[config.mk]
export PLATFORM = ihp-sg13g2
export DESIGN_NAME = ctrl_bus_arbiter
export DESIGN_NICKNAME = d
export VERILOG_FILES = /design/src/rtl/ctrl_bus_pkg.sv /design/src/rtl/rr_arbiter.sv /design/src/rtl/ctrl_bus_arbiter.sv
export SDC_FILE = /design/constraint.sdc
export NUM_CORES = 1
export LEC_CHECK = 0
export BUFFER_PORTS_ARGS = -buffer_cell sg13g2_buf_2
export CORE_ASPECT_RATIO = 0.5
export CORE_MARGIN = 20
export CORE_UTILIZATION = 35
export DETAILED_ROUTE_END_ITERATION = 16
export PLACE_DENSITY_LB_ADDON = 0.3
export SKIP_CTS_REPAIR_TIMING = 1
export SLEW_MARGIN = 10
export SYNTH_ARGS = -nofsm -noshare
export SYNTH_HDL_FRONTEND = slang
export SYNTH_SLANG_ARGS = --single-unit
[constraint.sdc]
create_clock -name mclk -period 2.6 [get_ports mclk]
set_clock_uncertainty 0.2 [all_clocks]
set_input_delay 0.52 -clock mclk [delete_from_list [all_inputs] [get_ports mclk]]
set_output_delay 0.52 -clock mclk [all_outputs]
set_load 0.005 [all_outputs]
[src/rtl/ctrl_bus_pkg.sv]
// ctrl_bus_pkg: FSM encoding and default sizes shared by
// the control-bus arbiter and its round-robin selector.
package ctrl_bus_pkg;

  localparam int CTRL_ADDR_W  = 8;
  localparam int CTRL_DATA_W  = 8;
  localparam int CTRL_TIMEOUT = 16;
  localparam int CTRL_CNT_W   = 8;

  typedef enum logic [1:0] {
    ST_IDLE = 2'd0,
    ST_XFER = 2'd1,
    ST_DONE = 2'd2
  } state_t;

  function automatic logic rw_ok(
    input logic rd,
    input logic wr
  );
    return rd ^ wr;
  endfunction

endpackage

[src/rtl/rr_arbiter.sv]
// rr_arbiter: combinational round-robin pick, searching
// upward from last+1 with wrap; one-hot and index out.
module rr_arbiter #(
  parameter int NUM_MASTERS = 2,
  localparam int IDX_W = $clog2(NUM_MASTERS)
) (
  input  logic [NUM_MASTERS-1:0] req,
  input  logic [IDX_W-1:0]       last,
  output logic [NUM_MASTERS-1:0] grant,
  output logic [IDX_W-1:0]       idx,
  output logic                   valid
);

  int j;

  // Walk the distances far-to-near so the nearest hit wins.
  always_comb begin
    grant = '0;
    idx   = '0;
    valid = 1'b0;
    j     = 0;
    for (int s = NUM_MASTERS; s >= 1; s--) begin
      j = int'(last) + s;
      if (j >= NUM_MASTERS) j = j - NUM_MASTERS;
      if (req[j]) begin
        grant = NUM_MASTERS'(1) << j;
        idx   = IDX_W'(j);
        valid = 1'b1;
      end
    end
  end

endmodule

[src/rtl/ctrl_bus_arbiter.sv]
// ctrl_bus_arbiter: round-robin control-bus master arbiter.
// Define CTRL_BUS_TIMEOUT_EN to build the bus_ack timeout.
module ctrl_bus_arbiter
  import ctrl_bus_pkg::*;
#(
  parameter int NUM_MASTERS = 2,
  parameter int ADDR_W      = CTRL_ADDR_W,
  parameter int DATA_W      = CTRL_DATA_W,
  parameter int TIMEOUT     = CTRL_TIMEOUT
) (
  input  logic                          mclk,
  input  logic                          rst_n,
  input  logic [NUM_MASTERS-1:0]        m_req,
  input  logic [NUM_MASTERS-1:0]        m_read,
  input  logic [NUM_MASTERS-1:0]        m_write,
  input  logic [NUM_MASTERS*ADDR_W-1:0] m_addr,
  input  logic [NUM_MASTERS*DATA_W-1:0] m_wdata,
  output logic [NUM_MASTERS-1:0]        m_grant,
  output logic [NUM_MASTERS-1:0]        m_ack,
  output logic [NUM_MASTERS-1:0]        m_err,
  output logic [DATA_W-1:0]             m_rdata,
  output logic [ADDR_W-1:0]             bus_addr,
  output logic [DATA_W-1:0]             bus_wdata,
  output logic                          bus_read,
  output logic                          bus_write,
  input  logic [DATA_W-1:0]             bus_rdata,
  input  logic                          bus_ack
);

  localparam int IDX_W = $clog2(NUM_MASTERS);

  state_t                 state;
  logic [IDX_W-1:0]       last_grant;
  logic [IDX_W-1:0]       pick_idx;
  logic [NUM_MASTERS-1:0] pick_oh;
  logic                   pick_valid;
  logic [ADDR_W-1:0]      sel_addr;
  logic [DATA_W-1:0]      sel_wdata;
  logic                   sel_rd;
  logic                   sel_wr;
`ifdef CTRL_BUS_TIMEOUT_EN
  logic [CTRL_CNT_W-1:0]  xfer_cnt;
`endif

  rr_arbiter #(
    .NUM_MASTERS(NUM_MASTERS)
  ) u_rr (
    .req   (m_req),
    .last  (last_grant),
    .grant (pick_oh),
    .idx   (pick_idx),
    .valid (pick_valid)
  );

  always_comb begin
    sel_addr  = '0;
    sel_wdata = '0;
    sel_rd    = 1'b0;
    sel_wr    = 1'b0;
    for (int i = 0; i < NUM_MASTERS; i++) begin
      if (pick_oh[i]) begin
        sel_addr  = m_addr[i*ADDR_W +: ADDR_W];
        sel_wdata = m_wdata[i*DATA_W +: DATA_W];
        sel_rd    = m_read[i];
        sel_wr    = m_write[i];
      end
    end
  end

  always_ff @(posedge mclk or negedge rst_n) begin
    if (!rst_n) begin
      state      <= ST_IDLE;
      last_grant <= IDX_W'(NUM_MASTERS - 1);
      m_grant    <= '0;
      m_ack      <= '0;
      m_err      <= '0;
      m_rdata    <= '0;
      bus_addr   <= '0;
      bus_wdata  <= '0;
      bus_read   <= 1'b0;
      bus_write  <= 1'b0;
`ifdef CTRL_BUS_TIMEOUT_EN
      xfer_cnt   <= '0;
`endif
    end else begin
      m_ack <= '0;
      m_err <= '0;
      unique case (state)
        ST_IDLE: begin
          m_grant <= '0;
`ifdef CTRL_BUS_TIMEOUT_EN
          xfer_cnt <= '0;
`endif
          if (pick_valid) begin
            last_grant <= pick_idx;
            m_grant    <= pick_oh;
            bus_addr   <= sel_addr;
            bus_wdata  <= sel_wdata;
            // Ambiguous direction never reaches the target.
            if (rw_ok(sel_rd, sel_wr)) begin
              bus_read  <= sel_rd;
              bus_write <= sel_wr;
              state     <= ST_XFER;
            end else begin
              m_err <= pick_oh;
              state <= ST_DONE;
            end
          end
        end
        ST_XFER: begin
          if (bus_ack) begin
            if (bus_read) m_rdata <= bus_rdata;
            m_ack     <= m_grant;
            bus_read  <= 1'b0;
            bus_write <= 1'b0;
            state     <= ST_DONE;
          end
`ifdef CTRL_BUS_TIMEOUT_EN
          else if (xfer_cnt == CTRL_CNT_W'(TIMEOUT - 1)) begin
            m_err     <= m_grant;
            bus_read  <= 1'b0;
            bus_write <= 1'b0;
            state     <= ST_DONE;
          end else begin
            xfer_cnt <= xfer_cnt + 1'b1;
          end
`endif
        end
        ST_DONE: begin
          m_grant <= '0;
          state   <= ST_IDLE;
        end
        default: begin
          m_grant   <= '0;
          bus_read  <= 1'b0;
          bus_write <= 1'b0;
          state     <= ST_IDLE;
        end
      endcase
    end
  end

endmodule

[ihp-sg13g2_excerpts/config.mk]
# From ihp-sg13g2/config.mk (excerpt)
# A value set with ?= is a default, which the design's own settings replace.
export DONT_USE_CELLS += \
sg13g2_lgcp_1 \
sg13g2_sighold \
sg13g2_slgcp_1 \
sg13g2_dfrbp_2
export MIN_ROUTING_LAYER    ?= Metal2
export MAX_ROUTING_LAYER    ?= Metal5
[ihp-sg13g2_excerpts/tech.lef]
# From ihp-sg13g2/lef/sg13g2_tech.lef (excerpt)
LAYER Metal2
  TYPE ROUTING ;
  DIRECTION VERTICAL ;
  PITCH 0.48 ;
  WIDTH 0.20 ;
END Metal2
LAYER Metal3
  TYPE ROUTING ;
  DIRECTION HORIZONTAL ;
  PITCH 0.42 ;
  WIDTH 0.20 ;
END Metal3
LAYER Metal4
  TYPE ROUTING ;
  DIRECTION VERTICAL ;
  PITCH 0.48 ;
  WIDTH 0.20 ;
END Metal4
LAYER Metal5
  TYPE ROUTING ;
  DIRECTION HORIZONTAL ;
  PITCH 0.42 ;
  WIDTH 0.20 ;
END Metal5
# From ihp-sg13g2/lef/sg13g2_stdcell.lef (excerpt)
SITE CoreSite
  CLASS CORE ;
  SIZE 0.48 BY 3.78 ;
END CoreSite
[ihp-sg13g2_excerpts/setRC.tcl]
# From ihp-sg13g2/setRC.tcl (excerpt)
# kohm/um and pF/um, for estimates until the routed wires are extracted.
set_layer_rc -layer Metal2 -resistance 2.53519E-03 -capacitance 1.69121E-04
set_layer_rc -layer Metal3 -resistance 1.54329E-03 -capacitance 1.82832E-04
set_layer_rc -layer Metal4 -resistance 6.31424E-04 -capacitance 1.66454E-04
set_layer_rc -layer Metal5 -resistance 6.84051E-04 -capacitance 8.57431E-05
set_wire_rc -signal -resistance 2.07259E-03 -capacitance 1.73072E-04
set_wire_rc -clock -resistance 2.48603E-03 -capacitance 1.44812E-04
[ihp-sg13g2_excerpts/cells.lib]
/* Parts of the Liberty data used for synthesis and timing (excerpt, values as in the source). It
   holds, for a selection of cell families, the type with the most instances after synthesis of run
   1. Some cells of the worst setup path after synthesis of run 1 are included. Delay tables are
   given for some arcs of that path, cut to the rows and columns near its slews and loads. Where
   several tables fit an arc's edges, the slowest sets its delay; tables that set no delay on this
   path are left out. Further tables are examples, with their first few index points only.
   Everything else is left out. */
/* ihp-sg13g2/lib/sg13g2_stdcell_typ_1p20V_25C.lib */
library (sg13g2_stdcell_typ_1p20V_25C) {
  delay_model : table_lookup;
  capacitive_load_unit (1,pf);
  leakage_power_unit : "1pW";
  time_unit : "1ns";
  voltage_unit : "1V";
  nom_temperature : 25;
  nom_voltage : 1.2;
  operating_conditions (sg13g2_stdcell_typ_1p20V_25C) {
    process : 1;
    temperature : 25;
    voltage : 1.2;
  }
  power_lut_template (POWER_7x7ds1) {
    variable_1 : input_transition_time;
    variable_2 : total_output_net_capacitance;
  }
  lu_table_template (TIMING_DELAY_7x7ds1) {
    variable_1 : input_net_transition;
    variable_2 : total_output_net_capacitance;
  }
  power_lut_template (passive_POWER_7x1ds1) {
    variable_1 : input_transition_time;
  }
  cell (sg13g2_a21o_1) {
    area : 12.7008;
    pin (X) {
      direction : "output";
      function : "((A1*A2)+B1)";
      timing () {
        related_pin : "A1";
        timing_sense : positive_unate;
        timing_type : combinational;
        when : "!B1";
        cell_rise (TIMING_DELAY_7x7ds1) {
          index_1 ("0.0966, 0.174");
          index_2 ("0.001, 0.0234, 0.039");
          values ( \
            "0.116643, 0.187459, 0.231451", \
            "0.142067, 0.214006, 0.258032" \
          );
        }
      }
    }
    pin (A1) {
      direction : "input";
      capacitance : 0.00271758;
    }
    pin (A2) {
      direction : "input";
      capacitance : 0.00280734;
    }
    pin (B1) {
      direction : "input";
      capacitance : 0.00263163;
    }
  }
  cell (sg13g2_a22oi_1) {
    area : 10.8486;
    cell_leakage_power : 138.865;
    pin (Y) {
      direction : "output";
      function : "!((A1*A2)+(B1*B2))";
      timing () {
        related_pin : "B2";
        timing_sense : negative_unate;
        timing_type : combinational;
        when : "(A1 * !A2)";
        cell_rise (TIMING_DELAY_7x7ds1) {
          index_1 ("0.0186, 0.0966, 0.174");
          index_2 ("0.001, 0.0234, 0.039");
          values ( \
            "0.0488768, 0.181292, 0.271338", \
            "0.0767183, 0.216653, 0.307048", \
            "0.0944001, 0.250369, 0.341671" \
          );
        }
      }
      internal_power () {
        related_pin : "B2";
        rise_power (POWER_7x7ds1) {
          index_1 ("0.0186, 0.0966, 0.174");
          index_2 ("0.001, 0.0234");
          values ( \
            "0.00281697, 0.00308297", \
            "0.0025287, 0.00283682", \
            "0.00258575, 0.00281569" \
          );
        }
      }
    }
    pin (A1) {
      direction : "input";
      capacitance : 0.00310361;
    }
    pin (A2) {
      direction : "input";
      capacitance : 0.00309569;
    }
    pin (B1) {
      direction : "input";
      capacitance : 0.00303787;
    }
    pin (B2) {
      direction : "input";
      capacitance : 0.00301539;
    }
  }
  cell (sg13g2_dfrbpq_1) {
    area : 48.9888;
    cell_leakage_power : 510.516;
    pin (Q) {
      direction : "output";
      function : "IQ";
    }
    pin (CLK) {
      direction : "input";
      capacitance : 0.00276968;
      internal_power () {
        rise_power (passive_POWER_7x1ds1) {
          index_1 ("0.0186, 0.0966, 0.174");
          values ( \
            "0.0110468, 0.0106605, 0.0106869" \
          );
        }
      }
    }
    pin (D) {
      direction : "input";
      capacitance : 0.00141962;
    }
    pin (RESET_B) {
      direction : "input";
      capacitance : 0.00508666;
    }
    ff (IQ,IQN) {
      clear : "RESET_B'";
      clocked_on : "CLK";
      next_state : "D";
    }
  }
  cell (sg13g2_nand2_1) {
    area : 7.2576;
    pin (Y) {
      direction : "output";
      function : "!(A*B)";
      timing () {
        related_pin : "B";
        timing_sense : negative_unate;
        timing_type : combinational;
        cell_fall (TIMING_DELAY_7x7ds1) {
          index_1 ("0.0186, 0.0966, 0.174");
          index_2 ("0.001, 0.0234, 0.039");
          values ( \
            "0.0350609, 0.128175, 0.191859", \
            "0.0596944, 0.16506, 0.229528", \
            "0.0739712, 0.196359, 0.264002" \
          );
        }
      }
    }
    pin (A) {
      direction : "input";
      capacitance : 0.00288593;
    }
    pin (B) {
      direction : "input";
      capacitance : 0.00297812;
    }
  }
  cell (sg13g2_nor2_1) {
    area : 7.2576;
    cell_leakage_power : 82.9235;
    pin (Y) {
      direction : "output";
      function : "!(A+B)";
    }
    pin (A) {
      direction : "input";
      capacitance : 0.00304068;
    }
    pin (B) {
      direction : "input";
      capacitance : 0.00291906;
    }
  }
  cell (sg13g2_xor2_1) {
    area : 14.5152;
    pin (X) {
      direction : "output";
      function : "(A^B)";
      timing () {
        related_pin : "A";
        timing_sense : positive_unate;
        timing_type : combinational;
        when : "!B";
        cell_rise (TIMING_DELAY_7x7ds1) {
          index_1 ("0.0966, 0.174, 0.3294");
          index_2 ("0.001, 0.0234");
          values ( \
            "0.108702, 0.241829", \
            "0.133612, 0.266107", \
            "0.170334, 0.302101" \
          );
        }
      }
    }
    pin (A) {
      direction : "input";
      capacitance : 0.00574527;
    }
    pin (B) {
      direction : "input";
      capacitance : 0.00513561;
    }
  }
}
# Cells and area after synthesis of run 1, for the excerpt's cell types
# lib_cell count area_um2
set synth_cell_usage {}
lappend synth_cell_usage {dfrbpq_1 35 1714.6}
lappend synth_cell_usage {a22oi_1 19 206.1}
lappend synth_cell_usage {nor2_1 16 116.1}
lappend synth_cell_usage {nand2_1 6 43.5}
lappend synth_cell_usage {a21o_1 2 25.4}
lappend synth_cell_usage {xor2_1 1 14.5}
lappend synth_cell_usage {{types not in the excerpt (18)} 75 811.0}
lappend synth_cell_usage {{all cells} 154 2931.4}

# Worst setup path after synthesis of run 1, arc by arc
# Ideal clock, no wire load.
dict set report synth_path_start {
  path_type {input-to-reg}
  input_arrival_ns 0.5200
}
# lib_cell arc edge_in_out in_slew_ns output_load_pF cell_delay_ns
set synth_arcs {}
lappend synth_arcs {nand2_1 B->Y rise->fall 0.0000 0.0112 0.0704}
lappend synth_arcs {a22oi_1 B2->Y fall->rise 0.0782 0.0165 0.1659}
lappend synth_arcs {xor2_1 A->X rise->rise 0.1756 0.0122 0.2002}
lappend synth_arcs {a21o_1 A1->X rise->rise 0.1382 0.0014 0.1316}
dict set report synth_path_end {
  arrival_time_ns 1.0882
  t_required_ns 2.2826
  slack_ns 1.1944
}

==> results of run 1 <==
layout make-up:
cell class              instances  area, µm²  share of cell area
clock buffers                   9        131              0.0346
repair buffers                 94        827               0.219
clock inverters                 5       27.2             0.00721
multi-input cells             104       1050               0.277
inverters                       5       27.2             0.00721
flip-flops and latches         35       1710               0.454
per-layer routing:
layer,GRT usage,routed length (µm),share of wire
Metal3,0.0751,2590,0.39
Metal2,0.144,3930,0.59
Metal5,0,0,0
Metal4,0,125,0.019
report_power, final:
group	switching [mW]	total, mW	internal (mW)
clock network	0.124	0.256	0.132
logic	0.268	0.556	0.289
registers	0.0856	1.16	1.07
cell families after synthesis:
logic type / Yosys count / synth area share
compound gates: 45 / 0.155
simple gates: 50 / 0.147
buf+inv: 15 / 0.0582
flops: 35 / 0.585
xor+xnor: 1 / 0.00495
mux: 8 / 0.0495
metrics by stage:
stage	utilization	hold slack [ns]	setup slack (ns)	cell area, µm²	cells
2_1_floorplan	-	0.0731	1.19	2930	154
3_3_place_gp	0.463	0.0795	0.942	3620	238
3_5_place_dp	0.463	0.0848	0.924	3620	238
4_1_cts	0.483	0.101	1.16	3770	252
5_1_grt	0.483	0.113	1.07	3770	252
6_report	0.483	0.0926	1.16	3770	252
layout by cell type (no fill, tap or decap):
cell type,n
sg13g2_nand2_1,6
sg13g2_nand4_1,1
sg13g2_nand2b_2,1
sg13g2_nor3_1,2
sg13g2_buf_2,80
sg13g2_nor2_1,16
sg13g2_nand3_1,1
sg13g2_dfrbpq_1,35
sg13g2_inv_1,10
sg13g2_nand3b_1,2
sg13g2_xor2_1,1
sg13g2_a21oi_2,1
sg13g2_a22oi_1,19
sg13g2_buf_4,9
sg13g2_buf_1,14
sg13g2_a21o_1,2
sg13g2_mux2_1,8
sg13g2_and2_1,12
sg13g2_or3_1,1
sg13g2_a21oi_1,17
sg13g2_or2_1,1
sg13g2_o21ai_1,6
sg13g2_nand2b_1,3
sg13g2_nor2b_1,4
worst paths after layout:
path,from,end,slack [ns]
hold reg to reg,m_grant[0],m_ack[0],0.09
setup / recovery,m_req[0],bus_addr[1],1.16
hold / removal,m_grant[0],m_ack[0],0.09
max in group asynchronous,rst_n,m_err[1],1.38
min in group asynchronous,rst_n,m_rdata[7],0.31
setup reg to reg,state[1],bus_wdata[4],1.22
critical path, cell delays in order:
cell             delay, ns
sg13g2_buf_2          0.09
sg13g2_nand2b_2       0.06
sg13g2_and2_1         0.13
sg13g2_buf_1          0.15
sg13g2_buf_1          0.19
sg13g2_a22oi_1        0.09
sg13g2_a21oi_1        0.09
flip-flops by register name, indices dropped and copies added, names as in the netlist:
name,cells
bus_addr,8
m_ack,2
m_err,2
bus_read,1
state,2
last_grant,1
bus_wdata,8
bus_write,1
m_rdata,8
m_grant,2
==> metrics.txt, run 1 <==
# TYPE chip_impl_metric gauge
chip_impl_info{name="run_status",value="completed"} 1
chip_impl_metric{name="setup_violations",unit=""} 0
chip_impl_metric{name="ys_warn_count",unit=""} 1
chip_impl_metric{name="cellPowerDensity",unit="mW/mm²"} 522
chip_impl_metric{name="gp_congestion",unit=""} 0.518
chip_impl_info{name="ys_top_cells_by_area",value="sg13g2_dfrbpq_1 (58%), sg13g2_a22oi_1 (7.0%), sg13g2_a21oi_1 (5.3%)"} 1
chip_impl_metric{name="netlist.area_leader.share",unit=""} 0.585
chip_impl_metric{name="rr_worst_depth",unit=""} 6
chip_impl_info{name="clk_root_buffer_cell",value="sg13g2_buf_4"} 1
chip_impl_metric{name="largest_net_degree_at_the_start_of_global_routing",unit=""} 9
chip_impl_metric{name="placement_rows",unit=""} 16
chip_impl_metric{name="share_of_layout_cells_above_drive_strength_1",unit=""} 0.361
chip_impl_metric{name="dpl.hpwl",unit="mm"} 5.59
chip_impl_metric{name="finalCriticalPeriod",unit="ns"} 1.44
chip_impl_metric{name="detail_route.vias_per_cell",unit=""} 5.48
chip_impl_metric{name="fillerInstances",unit=""} 482
chip_impl_metric{name="synth_sequential_area_ratio",unit=""} 0.585
chip_impl_metric{name="worst-endpoint-arrival",unit="ns"} 1.33
chip_impl_info{name="cell_taking_the_most_area_after_synthesis",value="sg13g2_dfrbpq_1"} 1
chip_impl_metric{name="grt_pass1_vias",unit=""} 1488
chip_impl_metric{name="post_synth_inst_count",unit=""} 154
chip_impl_metric{name="finalHoldViolCount",unit=""} 0
chip_impl_metric{name="max_cap_violations",unit=""} 0
chip_impl_info{name="postSynth.topFlopCell",value="sg13g2_dfrbpq_1"} 1
chip_impl_metric{name="hold_path_depth",unit=""} 1
chip_impl_metric{name="irDropWorstVdd",unit="mV"} 5.94
chip_impl_metric{name="drv_fanout",unit=""} 0
chip_impl_metric{name="worstSkewPairLatency",unit="ns"} 0.22
chip_impl_info{name="crit_type",value="in -> reg"} 1
chip_impl_metric{name="clk_path_buf_depth",unit=""} 2
chip_impl_metric{name="antenna_cells",unit=""} 0
chip_impl_info{name="critPathCaptureType",value="flip-flop"} 1
chip_impl_metric{name="drt-wirelength-per-cell",unit="µm"} 26.4
chip_impl_metric{name="drt_wl_total",unit="mm"} 6.65
chip_impl_metric{name="number_of_nets_with_antenna_violations_after_routing",unit=""} 0
chip_impl_metric{name="numCtsBuffers",unit=""} 9
chip_impl_metric{name="period_share",unit=""} 0.555
chip_impl_metric{name="dieArea",unit="mm²"} 0.0177
chip_impl_metric{name="finalNetCount",unit=""} 298
chip_impl_info{name="worstHoldPathType",value="reg -> reg"} 1
chip_impl_metric{name="clk_sink_count",unit=""} 35
chip_impl_info{name="yosysMostFrequentCell",value="sg13g2_dfrbpq_1"} 1
chip_impl_metric{name="mappedNetlistNets",unit=""} 203
chip_impl_metric{name="remaining_drc_errors",unit=""} 0
chip_impl_metric{name="post_synthesis_register_bit_count",unit=""} 35
chip_impl_metric{name="leakagePower",unit="nW"} 271
chip_impl_metric{name="synth.avg_cell_area",unit="µm²"} 19.0
chip_impl_metric{name="grt_first_pass_wirelength",unit="mm"} 10.2
chip_impl_metric{name="max-slew-margin-rel",unit=""} 0.905
chip_impl_info{name="critPathLaunchType",value="input pin"} 1
chip_impl_metric{name="cp_max_fo",unit=""} 8
chip_impl_metric{name="fin_tns_setup",unit="ns"} 0
chip_impl_metric{name="cts-htree-levels",unit=""} 3
chip_impl_metric{name="place.port_buffers",unit=""} 80
chip_impl_metric{name="via_count",unit=""} 1381
chip_impl_metric{name="tap_cell_instance_count",unit=""} 0
chip_impl_metric{name="syn2layout_area_growth",unit="%"} 28.7
chip_impl_metric{name="io_pins",unit=""} 81
chip_impl_metric{name="dieWidth",unit="µm"} 169
chip_impl_metric{name="worst-slew-pin-transition",unit="ns"} 0.238
chip_impl_metric{name="area_of_the_core",unit="mm²"} 0.00781
chip_impl_metric{name="ys_types",unit=""} 24
chip_impl_metric{name="die_y",unit="µm"} 105
chip_impl_metric{name="total_power",unit="mW"} 1.97
chip_impl_metric{name="grt_antenna_before_repair",unit=""} 0
chip_impl_metric{name="drt-initial-drc-count",unit=""} 43
chip_impl_metric{name="cts.clk_slew.worst_paths",unit="ns"} 0.04
chip_impl_info{name="cts_tree",value="built"} 1
chip_impl_metric{name="first_pass_iters",unit=""} 4
chip_impl_metric{name="cp_data_required_time",unit="ns"} 2.49
chip_impl_metric{name="achievable-frequency",unit="MHz"} 693
chip_impl_metric{name="floorplan.initialDensity",unit=""} 0.375
chip_impl_metric{name="global_route.usage.total",unit=""} 0.0523
chip_impl_metric{name="summed_instance_area_of_the_synthesized_netlist",unit="mm²"} 0.00293
chip_impl_metric{name="drv_slew",unit=""} 0
chip_impl_info{name="rsz_0062_raised_after_global_routing",value="false"} 1
chip_impl_info{name="netlist_top_cells_count",value="sg13g2_dfrbpq_1 (35), sg13g2_a22oi_1 (19), sg13g2_a21oi_1 (17)"} 1
chip_impl_metric{name="grt_overflow",unit=""} 0
(Power assumes the default switching activity.)
==> inputs of run 2 (changes only) <==
Clock period 2.6 ns to 1.3 ns, I/O delays scaled along.
==> metrics.txt, run 2 (same netlist as run 1, synthesis figures left out) <==
# TYPE chip_impl_metric gauge
chip_impl_metric{name="place.port_buffers",unit=""} 80
chip_impl_metric{name="numCtsBuffers",unit=""} 9
chip_impl_metric{name="finalHoldViolCount",unit=""} 0
chip_impl_info{name="critPathCaptureType",value="flip-flop"} 1
chip_impl_info{name="worst_setup_path_startpoint",value="last_grant"} 1
chip_impl_metric{name="drt-wirelength-per-cell",unit="µm"} 25.5
chip_impl_metric{name="max_cap_violations",unit=""} 0
chip_impl_metric{name="gp_congestion",unit=""} 0.535
chip_impl_metric{name="detail_route.vias_per_cell",unit=""} 5.25
chip_impl_metric{name="pre_cts_slack",unit="ns"} 0.0182
chip_impl_metric{name="clk_path_buf_depth",unit=""} 2
chip_impl_metric{name="cellPowerDensity",unit="mW/mm²"} 1040
chip_impl_info{name="crit_type",value="reg -> reg"} 1
chip_impl_metric{name="syn2layout_area_growth",unit="%"} 31.9
chip_impl_metric{name="area_of_the_core",unit="mm²"} 0.00781
chip_impl_info{name="final_cell_mix",value="sg13g2_buf_2 (81), sg13g2_dfrbpq_1 (35), sg13g2_buf_1 (20), sg13g2_a22oi_1 (19), sg13g2_a21oi_1 (17)"} 1
chip_impl_metric{name="floorplan.initialDensity",unit=""} 0.375
chip_impl_metric{name="worst-slew-pin-transition",unit="ns"} 0.231
chip_impl_info{name="rsz_0062_raised_after_global_routing",value="false"} 1
chip_impl_metric{name="worst-endpoint-arrival",unit="ns"} 1.09
chip_impl_metric{name="largest_net_degree_at_the_start_of_global_routing",unit=""} 9
chip_impl_metric{name="remaining_drc_errors",unit=""} 0
chip_impl_metric{name="die_y",unit="µm"} 105
chip_impl_info{name="worstHoldPathType",value="in -> reg"} 1
chip_impl_metric{name="global_route.usage.total",unit=""} 0.0531
chip_impl_metric{name="via_count",unit=""} 1370
chip_impl_metric{name="grt_antenna_before_repair",unit=""} 0
chip_impl_metric{name="drt-initial-drc-count",unit=""} 48
chip_impl_metric{name="grt_overflow",unit=""} 0
chip_impl_metric{name="clk_sink_count",unit=""} 35
chip_impl_metric{name="dieArea",unit="mm²"} 0.0177
chip_impl_metric{name="dpl.hpwl",unit="mm"} 5.57
chip_impl_metric{name="drt_wl_total",unit="mm"} 6.66
chip_impl_metric{name="finalNetCount",unit=""} 307
chip_impl_metric{name="worstSkewPairLatency",unit="ns"} 0.22
chip_impl_metric{name="dieWidth",unit="µm"} 169
chip_impl_metric{name="drv_slew",unit=""} 0
chip_impl_metric{name="first_pass_iters",unit=""} 4
chip_impl_metric{name="leakagePower",unit="nW"} 266
chip_impl_metric{name="placement_rows",unit=""} 16
chip_impl_metric{name="fin_tns_setup",unit="ns"} 0
chip_impl_metric{name="finalCriticalPeriod",unit="ns"} 1.20
chip_impl_info{name="run_status",value="completed"} 1
chip_impl_metric{name="drv_fanout",unit=""} 0
chip_impl_metric{name="cp_data_required_time",unit="ns"} 1.19
chip_impl_metric{name="irDropWorstVdd",unit="mV"} 11.3
chip_impl_metric{name="post-route-worst-setup-slack",unit="ns"} 0.103
chip_impl_metric{name="io_pins",unit=""} 81
chip_impl_metric{name="antenna_cells",unit=""} 0
chip_impl_metric{name="grt_first_pass_wirelength",unit="mm"} 10.4
chip_impl_info{name="crit-reg2reg-launch",value="last_grant"} 1
chip_impl_info{name="min_from",value="bus_rdata[5]"} 1
chip_impl_metric{name="tap_cell_instance_count",unit=""} 0
chip_impl_metric{name="number_of_nets_with_antenna_violations_after_routing",unit=""} 0
chip_impl_metric{name="max-slew-margin-rel",unit=""} 0.908
chip_impl_metric{name="achievable-frequency",unit="MHz"} 835
chip_impl_metric{name="cts.clk_slew.worst_paths",unit="ns"} 0.04
chip_impl_metric{name="setup_violations",unit=""} 0
chip_impl_metric{name="cts-htree-levels",unit=""} 3
chip_impl_info{name="largestRegisters",value="bus_addr x8, bus_wdata x8, m_rdata x8"} 1
chip_impl_info{name="clk_root_buffer_cell",value="sg13g2_buf_4"} 1
chip_impl_info{name="cts_tree",value="built"} 1
chip_impl_info{name="layout_commonest_cell",value="sg13g2_buf_2"} 1
chip_impl_metric{name="share_of_layout_cells_above_drive_strength_1",unit=""} 0.364
chip_impl_metric{name="cp_max_fo",unit=""} 8
chip_impl_metric{name="grt_pass1_vias",unit=""} 1527
chip_impl_info{name="critPathLaunchType",value="flip-flop"} 1
chip_impl_metric{name="period_share",unit=""} 0.921
chip_impl_metric{name="layout.core_utilization",unit=""} 0.495
==> run 2: changes by cell type in the layout (fill, tap and decap cells not counted), sizes merged <==
| cell | change |
|---|---|
| buf | +9 |
==> run 2: final cells by class <==
type	count	area (µm²)
clock inverter	5	27.2
fill	471	3940
multi-input combinational	104	1050
clock buffer	9	131
inverter	5	27.2
timing repair buffer	103	918
sequential	35	1710
==> run 2: routing by layer <==
metal	global-route usage	wire, µm	vias to the layer above
Metal5	0	0	-
Metal4	0	34	0
Metal3	0.0778	2610	9
Metal2	0.144	4020	582
Metal1	-	-	779
==> run 2: per-stage QoR <==
stage	total power [mW]	hold WS [ns]	std cells	cell area [µm²]
4_1_cts	4.06	0.0177	261	3860
5_1_grt	4.26	0.00594	261	3870
6_report	4.01	0.0308	261	3870
3_3_place_gp	3.50	0.0751	247	3710
2_1_floorplan	2.99	0.0731	154	2930
3_5_place_dp	3.54	0.0785	247	3710
==> run 2: path summary, 6_finish.rpt <==
kind | endpoint | slack (ns) | cells past startpoint
worst max-delay path | bus_addr[0] | 0.10 | 5
worst min-delay path | m_rdata[5] | 0.03 | 2
worst max register to register | bus_addr[0] | 0.10 | 5
worst min register to register | m_ack[0] | 0.09 | 1
max in group asynchronous | bus_wdata[5] | 0.55 | 2
min in group asynchronous | m_rdata[7] | 0.06 | 1
==> run 2: worst max-delay path, cell delays in order (launching register included) <==
cell             delay [ns]
sg13g2_dfrbpq_1        0.21
sg13g2_nand2b_2        0.12
sg13g2_and2_1          0.20
sg13g2_buf_2           0.17
sg13g2_a22oi_1         0.08
sg13g2_a21oi_1         0.09
==> run 2: power breakdown <==
group / internal [mW] / total, mW / switching, mW
clock: 0.265 / 0.510 / 0.246
combinational: 0.635 / 1.17 / 0.540
sequential: 2.14 / 2.32 / 0.182
==> inputs of run 3 (changes only) <==
Settings changed: MAX_ROUTING_LAYER set to Metal4.
Clock period 1.3 ns to 1.15 ns, I/O delays scaled along.
==> metrics.txt, run 3 (same netlist as run 1, synthesis figures left out) <==
# TYPE chip_impl_metric gauge
chip_impl_info{name="run_status",value="completed"} 1
chip_impl_info{name="crit_path_cell_trace",value="nand2b_2 > a22oi_1 > xor2_1 > a21o_1"} 1
chip_impl_metric{name="dieArea",unit="mm²"} 0.0177
chip_impl_metric{name="post-route-worst-setup-slack",unit="ns"} 0.0269
chip_impl_metric{name="finalCriticalPeriod",unit="ns"} 1.12
chip_impl_metric{name="cp_data_required_time",unit="ns"} 1.06
chip_impl_metric{name="layout.core_utilization",unit=""} 0.543
chip_impl_metric{name="grt_antenna_before_repair",unit=""} 0
chip_impl_metric{name="finalNetCount",unit=""} 325
chip_impl_metric{name="tap_cell_instance_count",unit=""} 0
chip_impl_metric{name="numCtsBuffers",unit=""} 9
chip_impl_info{name="crit_type",value="reg -> reg"} 1
chip_impl_metric{name="cts-htree-levels",unit=""} 3
chip_impl_metric{name="fin_tns_setup",unit="ns"} 0
chip_impl_metric{name="finalHoldViolCount",unit=""} 0
chip_impl_metric{name="global_route.usage.total",unit=""} 0.0759
chip_impl_metric{name="detail_route.vias_per_cell",unit=""} 5.15
chip_impl_metric{name="worst-slew-pin-transition",unit="ns"} 0.197
chip_impl_metric{name="clk_sink_count",unit=""} 35
chip_impl_metric{name="achievable-frequency",unit="MHz"} 890
chip_impl_metric{name="placement_rows",unit=""} 16
chip_impl_metric{name="syn2layout_area_growth",unit="%"} 44.6
chip_impl_info{name="slowest_stage",value="sg13g2_dfrbpq_2"} 1
chip_impl_metric{name="critical_path.n_buffers_inverters",unit=""} 0
chip_impl_info{name="largestRegisters",value="bus_addr x8, bus_wdata x8, m_rdata x8"} 1
chip_impl_metric{name="grt_pass1_vias",unit=""} 1570
chip_impl_metric{name="max_cap_violations",unit=""} 0
chip_impl_metric{name="grt_overflow",unit=""} 0
chip_impl_info{name="cts_tree",value="built"} 1
chip_impl_metric{name="seq_area",unit="mm²"} 0.00172
chip_impl_metric{name="dpl.hpwl",unit="mm"} 5.73
chip_impl_metric{name="area_of_the_core",unit="mm²"} 0.00781
chip_impl_metric{name="area_of_combinational_cells_with_multiple_inputs",unit="mm²"} 0.00106
chip_impl_metric{name="grt_first_pass_wirelength",unit="mm"} 10.6
chip_impl_metric{name="first_pass_iters",unit=""} 4
chip_impl_metric{name="remaining_drc_errors",unit=""} 0
chip_impl_metric{name="place.port_buffers",unit=""} 80
chip_impl_metric{name="number_of_nets_with_antenna_violations_after_routing",unit=""} 0
chip_impl_metric{name="finish.cell_count_without_fillers",unit=""} 279
chip_impl_metric{name="io_pins",unit=""} 81
chip_impl_metric{name="metal2Wirelength",unit="mm"} 4.35
chip_impl_metric{name="drv_slew",unit=""} 0
chip_impl_metric{name="floorplan.initialDensity",unit=""} 0.375
chip_impl_metric{name="place.detailed.instances",unit=""} 255
chip_impl_metric{name="via_count",unit=""} 1438
chip_impl_metric{name="drv_fanout",unit=""} 0
chip_impl_metric{name="share_of_layout_cells_above_drive_strength_1",unit=""} 0.409
chip_impl_metric{name="pre_cts_slack",unit="ns"} -0.0594
chip_impl_metric{name="cellPowerDensity",unit="mW/mm²"} 1140
chip_impl_metric{name="total_power",unit="mW"} 4.84
chip_impl_metric{name="ff_to_ff_setup_slack",unit="ns"} 0.03
chip_impl_metric{name="cts.clk_slew.worst_paths",unit="ns"} 0.04
chip_impl_metric{name="die_y",unit="µm"} 105
chip_impl_metric{name="gp_congestion",unit=""} 0.657
chip_impl_metric{name="cp_max_fo",unit=""} 4
chip_impl_metric{name="period_share",unit=""} 0.977
chip_impl_metric{name="largest_net_degree_at_the_start_of_global_routing",unit=""} 9
chip_impl_metric{name="fillerInstances",unit=""} 439
chip_impl_metric{name="drt-initial-drc-count",unit=""} 43
chip_impl_info{name="worstHoldPathType",value="in -> reg"} 1
chip_impl_metric{name="dieWidth",unit="µm"} 169
chip_impl_metric{name="setup_violations",unit=""} 0
chip_impl_metric{name="max-slew-margin-rel",unit=""} 0.922
chip_impl_metric{name="metal3_wirelength",unit="mm"} 2.66
chip_impl_info{name="critPathCaptureType",value="flip-flop"} 1
chip_impl_info{name="clk_root_buffer_cell",value="sg13g2_buf_4"} 1
chip_impl_metric{name="detailroute.wirelength.metal4",unit="µm"} 24
chip_impl_metric{name="leakagePower",unit="nW"} 254
chip_impl_metric{name="worst-endpoint-arrival",unit="ns"} 1.03
chip_impl_info{name="final_cell_mix",value="sg13g2_buf_2 (86), sg13g2_dfrbpq_1 (33), sg13g2_a22oi_1 (19)"} 1
chip_impl_metric{name="drt-wirelength-per-cell",unit="µm"} 25.2
chip_impl_metric{name="worstSkewPairLatency",unit="ns"} 0.22
chip_impl_info{name="critPathLaunchType",value="flip-flop"} 1
chip_impl_info{name="timing.critical_path.max_delay_family",value="compound AO/OA/AOI/OAI gates"} 1
chip_impl_metric{name="timing.critical_path.slowest_cell_delay",unit="ns"} 0.20
chip_impl_metric{name="irDropWorstVdd",unit="mV"} 8.43
chip_impl_info{name="rsz_0062_raised_after_global_routing",value="true"} 1
chip_impl_metric{name="clk_path_buf_depth",unit=""} 2
chip_impl_metric{name="antenna_cells",unit=""} 0
chip_impl_metric{name="drt_wl_total",unit="mm"} 7.03
chip_impl_info{name="layout_commonest_cell",value="sg13g2_buf_2"} 1
run 3: per-layer routing:
metal	up-vias	global-route usage	part of all wire
Metal5	-	-	0
Metal4	0	0	0.0034
Metal3	3	0.0784	0.38
Metal2	619	0.148	0.62
Metal1	816	-	-
run 3: metrics by stage:
stage	hold slack, ns	instance area (µm²)
6_report	0.0150	4240
5_1_grt	0.00204	4240
4_1_cts	-0.0134	3980
3_5_place_dp	0.0805	3820
3_3_place_gp	0.0766	3820
2_1_floorplan	0.0731	2930
run 3: where the power goes:
| group | switching [mW] | internal [mW] | total (mW) |
|---|---|---|---|
| combinational | 0.668 | 0.960 | 1.63 |
| clock | 0.285 | 0.299 | 0.584 |
| sequential | 0.200 | 2.43 | 2.63 |
run 3: final cells by class:
cell class | count | area share
flip-flops and latches | 35 | 0.405
clock buffers | 9 | 0.0308
clock inverters | 5 | 0.00642
multi-input cells | 104 | 0.251
repair buffers | 121 | 0.300
inverters | 5 | 0.00642
run 3: worst paths after layout:
| path | startpoint | end | cells past startpoint |
|---|---|---|---|
| max reg2reg | last_grant | state[0] | 4 |
| min | bus_ack | state[0] | 3 |
| max | last_grant | state[0] | 4 |
| max in group asynchronous | rst_n | m_err[0] | 2 |
| min in group asynchronous | rst_n | m_rdata[3] | 1 |
| min reg2reg | m_grant[1] | m_ack[1] | 1 |
run 3: tightest hold or removal path: cells and delay by family:
family          cells  cell delay [ns]
simple gates        1             0.03
compound gates      1             0.07
buf+inv             1             0.07
